File: config.mk
export PLATFORM = asap7
export DESIGN_NAME = round_robin_scheduler
export DESIGN_NICKNAME = d
export VERILOG_FILES = /design/src/rtl/round_robin_scheduler.sv
export SDC_FILE = /design/constraint.sdc
export NUM_CORES = 1
export LEC_CHECK = 0
export ABC_AREA = 1
export BUFFER_PORTS_ARGS = -buffer_cell BUFx2_ASAP7_75t_R
export CORE_MARGIN = 0.5
export CORE_UTILIZATION = 50
export CORNER = TC
export CTS_CLUSTER_SIZE = 30
export DETAILED_ROUTE_END_ITERATION = 8
export GPL_TIMING_DRIVEN = 1
export PLACE_DENSITY = 0.66
export SYNTH_ARGS = -nofsm -noshare
export SYNTH_HDL_FRONTEND = slang
export SYNTH_SLANG_ARGS = --single-unit
File: constraint.sdc
# times in ps, capacitances in fF
create_clock -name clk -period 400 [get_ports clk]
set_input_delay 40 -clock clk [delete_from_list [all_inputs] [get_ports clk]]
set_output_delay 40 -clock clk [all_outputs]
set_load 0.5 [all_outputs]
File: src/rtl/round_robin_scheduler.sv
// Ready-queue dispatcher: circular PID FIFO feeding a quantum timer, re-queuing
// preempted PIDs at the tail and dropping exited ones.
module round_robin_scheduler #(
    parameter int PID_W = 5,
    parameter int DEPTH = 16
) (
    input  logic                       clk,
    input  logic                       reset,
    input  logic                       enq_valid,
    input  logic [PID_W-1:0]           enq_pid,
    output logic                       enq_ready,
    input  logic                       quantum_expired,
    input  logic                       proc_exit,
    output logic                       atv_temp,
    output logic [PID_W-1:0]           pid_run,
    output logic                       ctx_switch,
    output logic [$clog2(DEPTH+1)-1:0] queue_count
);

    localparam int CW = $clog2(DEPTH+1);
    localparam int AW = $clog2(DEPTH);
    localparam logic [CW-1:0] DEPTH_C = CW'(DEPTH);

    typedef enum logic [1:0] {S_IDLE, S_DISPATCH, S_RUN, S_SAVE} state_e;

    state_e           state_q, state_d;
    logic [PID_W-1:0] cur_q, cur_d;
    logic [AW-1:0]    wr_q, wr_d, rd_q, rd_d;
    logic [CW-1:0]    cnt_q, cnt_d;
    logic [PID_W-1:0] mem_q [DEPTH];

    logic             busy, enq_fire, save_push, push, pop;
    logic [PID_W-1:0] push_data, head;

    assign busy      = (state_q != S_IDLE);
    assign save_push = (state_q == S_SAVE);
    // One slot stays reserved for the running PID so the SAVE push cannot overflow.
    assign enq_ready = !save_push && (cnt_q < (DEPTH_C - CW'(busy)));
    assign enq_fire  = enq_valid && enq_ready && (enq_pid != '0);
    assign push      = enq_fire || save_push;
    assign push_data = save_push ? cur_q : enq_pid;
    // Single-process re-dispatch: the PID being pushed is also the one popped.
    assign head      = (save_push && cnt_q == '0) ? cur_q : mem_q[rd_q];

    always_comb begin
        state_d = state_q;
        pop     = 1'b0;
        unique case (state_q)
            S_IDLE: begin
                if (cnt_q != '0) begin
                    state_d = S_DISPATCH;
                    pop     = 1'b1;
                end
            end
            S_DISPATCH: state_d = S_RUN;
            S_RUN: begin
                if (proc_exit)            state_d = S_IDLE;
                else if (quantum_expired) state_d = S_SAVE;
            end
            S_SAVE: begin
                state_d = S_DISPATCH;
                pop     = 1'b1;
            end
            default: state_d = S_IDLE;
        endcase
    end

    always_comb begin
        cur_d = cur_q;
        if (pop)                                  cur_d = head;
        else if (state_q == S_RUN && proc_exit)   cur_d = '0;
        wr_d  = push ? wr_q + AW'(1) : wr_q;
        rd_d  = pop  ? rd_q + AW'(1) : rd_q;
        cnt_d = cnt_q + CW'(push) - CW'(pop);
    end

    always_ff @(posedge clk or negedge reset) begin
        if (!reset) begin
            state_q <= S_IDLE;
            cur_q   <= '0;
            wr_q    <= '0;
            rd_q    <= '0;
            cnt_q   <= '0;
        end else begin
            state_q <= state_d;
            cur_q   <= cur_d;
            wr_q    <= wr_d;
            rd_q    <= rd_d;
            cnt_q   <= cnt_d;
        end
    end

    always_ff @(posedge clk) begin
        if (push) mem_q[wr_q] <= push_data;
    end

    assign atv_temp    = (state_q == S_DISPATCH);
    assign ctx_switch  = (state_q == S_DISPATCH);
    assign pid_run     = busy ? cur_q : '0;
    assign queue_count = cnt_q;

endmodule

[Yosys cells after proc, flatten, opt, wreduce, memory -nomap -nowiden]
Memories as Yosys holds them, arrays and structs flattened.
Cells that the tools add are included.
Storage, ports and cells
  flip-flop bits (word level): 20
  RAM bits: 80
  word-level logic and storage cells: 46
  memories kept: 1
Memory list
  mem_q: depth 16, width 5, read ports 1, clocked after Yosys merged registers in 0, wr ports 1, RTL line 30  | logic [PID_W-1:0] mem_q [DEPTH];
Cells by class
  $add $sub $neg: 5
  $lt $le $gt $ge: 1
  equality and inequality tests: 6
  mux-type cells: 13
  reductions and logical operators: 15
Operators by type and width (count)
  5-bit 2-to-1 mux: 5
  5-bit nonzero test: 2
  4-bit by 1-bit adder with 4-bit output, second input constant: 2
  2-bit one-hot mux with 4 select lines: 1
  2-bit 2-to-1 mux: 3
  5-bit by 1-bit adder with 5-bit output: 1
  1-bit logical AND: 5
  5-bit zero test: 1
  5-bit < comparator: 1
  5-bit by 1-bit subtractor with 5-bit output: 1
  5-bit by 1-bit subtractor with 5-bit output, first input constant: 1
  2-bit equality test, second input constant: 2
  2-bit inequality test, second input constant: 2
  2-bit AND reduction: 2
  2-bit nonzero test: 2
  1-bit 2-to-1 mux: 3
  3-bit inequality test, second input constant: 1
  2-bit by 1-bit equality test with 1-bit output, second input constant: 1
  2-bit zero test: 1
  1-bit one-hot mux with 2 select lines: 1
  1-bit zero test: 1
  1-bit logical OR: 1

[Longest topological paths before layout]
Gate-level depths: netlist of the first run.
  word-level depth: 9
  mapped depth: 9
  gate-level depth less buffers: 8

[Worst setup path before layout of the first run]
Ideal clock, no wire load.
  kind: flip-flop to flip-flop
  from: register state_q[0]
  to: register cnt_q[2] (netlist: queue_count[2])
  setup time: 19.0 ps
  arrival: 296.2 ps
  data required time: 381.0 ps
  slack: 84.9 ps
  stages on the path, launching flop included: 9
  buffers on the path: 1
  path through: DFFASRHQNx1 BUFx3 NOR2x1 INVx1 NAND2x1 NOR2x1 OAI21x1 FAx1 XNOR2x2
Between the ends
  cells in the longest elaborated chain, start to end: 9
Ends and longest elaborated chain
  start, declared: RTL line 26  | state_e state_q, state_d;
  start signal, assigned: RTL line 85  | state_q <= state_d;
  2-bit nonzero test: RTL line 35  | assign busy = (state_q != S_IDLE);
  5-bit by 1-bit subtractor with 5-bit output: RTL line 38  | assign enq_ready = !save_push && (cnt_q < (DEPTH_C - CW'(busy)));
  5-bit < comparator: RTL line 38
  1-bit logical AND: RTL line 38
  1-bit logical AND (2 in a row): RTL line 39  | assign enq_fire = enq_valid && enq_ready && (enq_pid != '0);
  1-bit logical OR: RTL line 40  | assign push = enq_fire || save_push;
  5-bit by 1-bit adder with 5-bit output: RTL line 74  | cnt_d = cnt_q + CW'(push) - CW'(pop);
  5-bit by 1-bit subtractor with 5-bit output *: RTL line 74
  net cnt_d[2]: RTL line 29  | logic [CW-1:0] cnt_q, cnt_d;
  end signal, assigned: RTL line 89  | cnt_q <= cnt_d;
  end, declared: RTL line 29
Mark *: on every way through the listed nets, which the timed path passes. The rest lies on a longest branch.
A chain may end at the register's enable or synchronous reset.

[Worst setup path in the final report of the first run]
Same ends and word-level chain as after synthesis.

==> flow_summary.ini, run 1 <==
[run_status]
status = finished clean

[sta]
finalSetupViolCount = 0
finClkSkew_ps = 5.31
tightest_slew_ps = 233
period_needed_ps = 366
clock.fmax_ghz = 2.74
hold_viol = 0
finalSetupTns_ps = 0
slew_headroom_pct = 27.1
fin_crit_sh_pct = 91.4
rsz0062_at_grt = false
slew_violations = 0

[yosys]
synth_compound_area_share_pct = 22.8
synth_area_leader_cell = DFFHQNx1
synth_area_leaders = DFFHQNx1 27%, NAND3x1 16%, AO21x1 12%
synth-xor-area-share_pct = 1.67
synth_warnings = 1
synthSimpleGateAreaFrac_pct = 32.4
yosys.area_share.adder_pct = 0.236
ys_types = 26
yosysTopAreaCellShare_pct = 27.0
synth_comb_area_leader = simple AND/OR/NAND/NOR gates
synth_ff_type = DFFHQNx1
syn-cell-area_um2 = 86.4
synth_seq_area_share_pct = 35.8
async_reset_ff_share_pct = 20.0
syn_avg_cell_area_um2 = 0.136
ys_ff_latch = 100
synthCells = 635

[cts]
cts_tree = done
root_buffer = BUFx4
cts_max_path_buffers = 2
cts_sinks = 100
cts_setup_buffers = 0
clkTransAtPathRegs_ps = 29
h-tree-depth = 3
cts_buffers = 9
worstSkewPairLatency_ps = 68

[grt]
grt_pass1_wl_mm = 2.45
grt_usage_pct = 9.69
overflow = 0
first_global_vias = 4963
grt_start_max_net_pins = 41

[detailed_routing]
drt_iter0_drc = 176
ant_nets = 0
via_per_inst = 7.12
first_pass_iters = 4
routed_wl_mm = 1.49
drc_errors = 0
dr_total_vias = 5363
wl_per_cell_um = 1.97

[die]
start_util_pct = 51.0
die_area_um2 = 200
die_x_um = 14.1
core_um2 = 169
top_level_ports = 23
chipHeight_um = 14.1
placementRows = 48

[setup_path]
crit_start = state_q[0]
crit_end = queue_count[2]
critPathKind = register to register
crit_cells = 7
cpMaxStageDelayCell = DFFASRHQNx1
crit_required_ps = 455
crit_family = simple AND/OR/NAND/NOR gates
rr_worst_depth = 7
crit_top_cell = NOR2x1
reg2reg_from = state_q[0]
critPathMaxStageDelay_ps = 93
rrSetupSlack_ps = 34
timing.rr.end = queue_count[2]
endpoint_kind = register
crit_fanout = 8
worstPathArrival_ps = 420
cp_cell_sequence = NOR2x1 -> INVx1 -> NAND2x1 -> NOR2x1 -> OAI21x1 -> FAx1 -> XNOR2x2
crit_buf_inv = 1
cp-start-kind = register

[power_and_ir_drop]
clkPwrFrac_pct = 8.8
power_frac_seq_pct = 34.6
swShare_pct = 45.6
p_sw_uw = 907
p_int_uw = 1080
comb_power_share_pct = 56.6
max-vdd-ir-drop_mv = 6.07
p_leak_uw = 0.0624
power.density_mw_per_mm2 = 21800

[finish]
num_antenna_cells = 0
nets = 663
syn_to_final_growth_pct = 5.44
drive_gt1_share_pct = 15.7
fin_util_pct = 53.8
nFillCells = 886

[hold_path]
hold_path.class = input pin to register
min-delay-start = quantum_expired

[place]
place.gp.congestion = 0.593
dp_hpwl_mm = 1.01
port_buffers = 22

[job]
maxCapViolations = 0
==> worst min-delay path by stage <==
stage | end | cells past startpoint | slack, ps
after CTS | state_q[0] | 4 | 1
after global routing | state_q[0] | 4 | 0.2
final | state_q[0] | 4 | 4
after floorplan | cur_q[0] | 0 | 19
after global placement | queue_count[4] | 1 | 57
after detailed placement | queue_count[4] | 1 | 57
==> sequential cells by signal (all words and copies together) (netlist names) <==
register	count
queue_count	5
cur_q	5
wr_q	4
state_q	2
rd_q	4
mem_q	80
==> synth_stat cells, types with 2 or more instances <==
master	n
OAI21x1	26
AND3x1	2
INVx1	28
BUFx6f	4
NAND2x1	105
XNOR2x2	2
NOR3x1	8
AND2x2	11
BUFx3	12
OA22x2	12
OAI22x1	4
AO21x1	122
OR3x1	3
XOR2x2	7
DFFASRHQNx1	20
DFFHQNx1	80
NOR2x2	4
BUFx2	42
AOI21x1	26
NAND3x1	84
NOR2x1	24
OA21x2	5
==> repair_timing <==
| action | CTS | global route |
|---|---|---|
| hold endpoints to repair | 21 | 0 |
| gates resized for setup | 0 | 0 |
| hold buffers | 3 | 0 |
==> power groups by stage <==
stage / Combinational (uW) / Clock [uW] / Sequential, uW
after floorplan: 1050 / 0 / 674
after global placement: 1120 / 0 / 700
after detailed placement: 1130 / 0 / 703
after CTS: 1130 / 177 / 688
after global routing: 1190 / 185 / 699
final: 1130 / 175 / 688
==> through the flow <==
step	instance area [um^2]	worst slack [ps]	total power (uW)	hold slack (ps)	std cells
6_report	91.1	34.4	1990	4.08	753
5_1_grt	91.1	14.0	2070	0.233	753
4_1_cts	91.1	36.0	2000	1.44	753
3_5_place_dp	89.1	39.0	1830	56.5	734
3_3_place_gp	89.1	49.0	1820	56.8	734
2_1_floorplan	87.2	84.9	1720	18.8	654
==> placed cells by master (no fill, tap or decap), types with 2 or more instances in the layout <==
| master | instances |
|---|---|
| NAND2x1 | 105 |
| DFFASRHQNx1 | 20 |
| BUFx2 | 26 |
| NOR2x2 | 4 |
| OR3x1 | 3 |
| OAI22x1 | 4 |
| NOR3x1 | 8 |
| BUFx3 | 15 |
| OAI21x1 | 26 |
| XOR2x2 | 7 |
| AND3x1 | 2 |
| INVx1 | 28 |
| TIEHIx1 | 20 |
| BUFx6f | 5 |
| AOI21x1 | 26 |
| NAND3x1 | 84 |
| AND2x2 | 11 |
| OA22x2 | 12 |
| OA21x2 | 5 |
| BUFx10 | 3 |
| AO21x1 | 122 |
| DFFHQNx1 | 80 |
| NOR2x1 | 24 |
| BUFx4 | 10 |
| XNOR2x2 | 2 |
==> cell families after synthesis <==
kind of cell	after synthesis
flops	100
fa+ha+maj	1
other cells	1
xor+xnor	9
compound gates	196
buf+inv	87
simple gates	241
==> worst min-delay path, stage by stage <==
cell and delay [ps]:
BUFx2 15, INVx1 9, AOI22x1 9, OA21x2 17
==> cell type report <==
| type | count | area, um^2 | area share [%] |
|---|---|---|---|
| sequential | 100 | 30.9 | 33.9 |
| timing repair buffer | 46 | 4.07 | 4.47 |
| clock inverter | 2 | 0.190 | 0.208 |
| tie | 20 | 0.875 | 0.960 |
| clock buffer | 14 | 1.62 | 1.78 |
| multi-input combinational | 447 | 49.4 | 54.2 |
| tap | 96 | 2.80 | 3.07 |
| inverter | 28 | 1.22 | 1.34 |
==> layer usage <==
metal	share of wire, %	vias up	wire length, um	GRT usage, %
M7	0	-	0	0
M1	-	2142	-	-
M2	42	2998	620	23.5
M6	0	0	0	0
M4	6.2	28	92	2.32
M3	50	195	750	19.4
M5	1.5	0	23	1.95
Note: power is estimated with default switching activity, not from simulation.
==> run 2: changes to the inputs <==
--- a/config.mk
+++ b/config.mk
@@ -6,14 +6,15 @@
 export NUM_CORES = 1
 export LEC_CHECK = 0
 export ABC_AREA = 1
-export BUFFER_PORTS_ARGS = -buffer_cell BUFx2_ASAP7_75t_R
 export CORE_MARGIN = 0.5
 export CORE_UTILIZATION = 50
 export CORNER = TC
 export CTS_CLUSTER_SIZE = 30
 export DETAILED_ROUTE_END_ITERATION = 8
+export DONT_BUFFER_PORTS = 1
 export GPL_TIMING_DRIVEN = 1
-export PLACE_DENSITY = 0.66
+export PLACE_DENSITY = 0.65
+export RECOVER_POWER = 25
 export SYNTH_ARGS = -nofsm -noshare
 export SYNTH_HDL_FRONTEND = slang
 export SYNTH_SLANG_ARGS = --single-unit
==> run 2 against run 1 <==
Against the previous run:
- non-clock buffer count is 16 lower
- critical path depth stayed put
- hold slack better by 1.6 ps
- count of clock-buffer cells in the layout stayed put
- worst setup slack better by 1.1 ps
- fmax is 0.29% higher
- register-to-register slack hardly changed
- global-route usage is 0.25 points higher
- critical path type unchanged
- largest power group unchanged
==> flow_summary.ini, run 2 (synthesis gave the netlist of run 1 again) <==
[sta]
tightest_slew_ps = 181
finClkSkew_ps = 5.53
rsz0062_at_grt = false
clock.fmax_ghz = 2.74
finalSetupTns_ps = 0
slew_headroom_pct = 43.3
fin_crit_sh_pct = 91.1
period_needed_ps = 365
finalSetupViolCount = 0
hold_viol = 0
slew_violations = 0

[finish]
num_antenna_cells = 0
nFillCells = 871
nets = 647
top_register = mem_q
layout_common_cells = 122 x AO21x1, 105 x NAND2x1, 84 x NAND3x1, 80 x DFFHQNx1, 28 x INVx1
multi_input_area_um2 = 49.4
drive_gt1_share_pct = 13.4
register_area_um2 = 30.9
fin_cells = 736
syn_to_final_growth_pct = 3.71
final_cell_area_um2 = 89.6
largest_reg_flops = 80
final_common_cell = AO21x1

[job]
maxCapViolations = 0

[power_and_ir_drop]
p_int_uw = 1050
finalPower_uw = 1960
p_sw_uw = 905
swShare_pct = 46.3
clkPwrFrac_pct = 7.9
comb_power_share_pct = 56.8
p_leak_uw = 0.0606
power_frac_seq_pct = 35.3
power.density_mw_per_mm2 = 21800
max-vdd-ir-drop_mv = 5.83

[cts]
cts_sinks = 100
root_buffer = BUFx4
cts_max_path_buffers = 2
worstSkewPairLatency_ps = 67
clkTransAtPathRegs_ps = 27
cts_tree = done
cts_buffers = 9
cts_resized = 0
h-tree-depth = 3

[detailed_routing]
ant_nets = 0
wl_per_cell_um = 2.09
drc_errors = 0
via_per_inst = 7.33
dr_total_vias = 5393
first_pass_iters = 4
routed_wl_mm = 1.54
drt_iter0_drc = 103

[setup_path]
crit_fanout = 8
critPathKind = register to register
endpoint_kind = register
crit_required_ps = 453
worstPathArrival_ps = 417
cp-start-kind = register

[grt]
grt_start_max_net_pins = 41
first_global_vias = 5010
overflow = 0
grt_pass1_wl_mm = 2.48
grt_usage_pct = 9.94

[place]
port_buffers = 0
place_area_um2 = 87.5
place.gp.congestion = 0.569
dp_hpwl_mm = 1.02
placed_cells_incl_taps = 713

[die]
start_util_pct = 51.0
placementRows = 48
top_level_ports = 23
chipHeight_um = 14.1
die_area_um2 = 200
core_um2 = 169
die_x_um = 14.1

[hold_path]
hold_path.class = input pin to register

[run_status]
status = finished clean
-- run 2: cell types whose count changed in the layout (fill, tap and decap cells not counted), sizes merged --
cell | before | now
BUF | 60 | 44
INV | 30 | 29
-- run 2: critical path, cell delays in order (launching register included) --
cell and delay, ps:
DFFASRHQNx1 93, NOR2x1 50, INVx1 43, NAND2x1 50, NOR2x1 29, OAI21x1 22, FAx1 27, XNOR2x2 35
-- run 2: path summary, 6_finish.rpt --
| check | start | endpoint | slack, ps | cells after the start |
|---|---|---|---|---|
| max in group asynchronous | reset | wr_q[1] | 359 | 3 |
| min in group asynchronous | reset | queue_count[1] | 14 | 3 |
| max reg2reg | state_q[0] | queue_count[2] | 35 | 7 |
| max | state_q[0] | queue_count[2] | 35 | 7 |
| min reg2reg | mem_q[3][0] | mem_q[3][0] | 62 | 2 |
| min | quantum_expired | state_q[0] | 6 | 4 |
-- run 2: metal layers --
metal / wire length, um / track usage, %
M3: 769 / 20.0
M7: 0 / 0
M2: 640 / 24.2
M6: 0 / 0
M4: 103 / 2.66
M5: 23 / 1.53
-- run 2: power groups by stage --
stage / clock (uW) / sequential (uW) / combinational, uW
floorplan: 0 / 674 / 1050
global placement: 0 / 702 / 1100
detailed placement: 0 / 705 / 1110
CTS: 157 / 690 / 1120
global route: 166 / 701 / 1170
finish: 155 / 690 / 1110
-- run 2: what timing repair did --
action                                  in CTS  in global routing
endpoints found under the setup margin       0                  0
setup buffers                                0                  0
hold endpoints to repair                    28                  0
hold buffers                                 8                  0
-- run 2: area by class of cell --
| cell class | count | area share [%] |
|---|---|---|
| clock buffer | 14 | 1.53 |
| clock inverter | 1 | 0.114 |
| timing repair buffer | 30 | 3.25 |
| sequential | 100 | 34.5 |
| inverter | 28 | 1.37 |
| multi-input combinational | 447 | 55.1 |
| tie | 20 | 0.976 |
| tap | 96 | 3.12 |
-- run 2: per-stage QoR --
step | hold WS [ps] | utilization [%] | setup WS (ps)
after floorplan | 18.8 | - | 84.9
after global placement | 19.1 | 51.7 | 49.8
after detailed placement | 19.1 | 51.7 | 38.6
after CTS | 3.82 | 52.9 | 36.4
after global routing | 1.01 | 52.9 | 18.0
final | 5.68 | 52.9 | 35.4
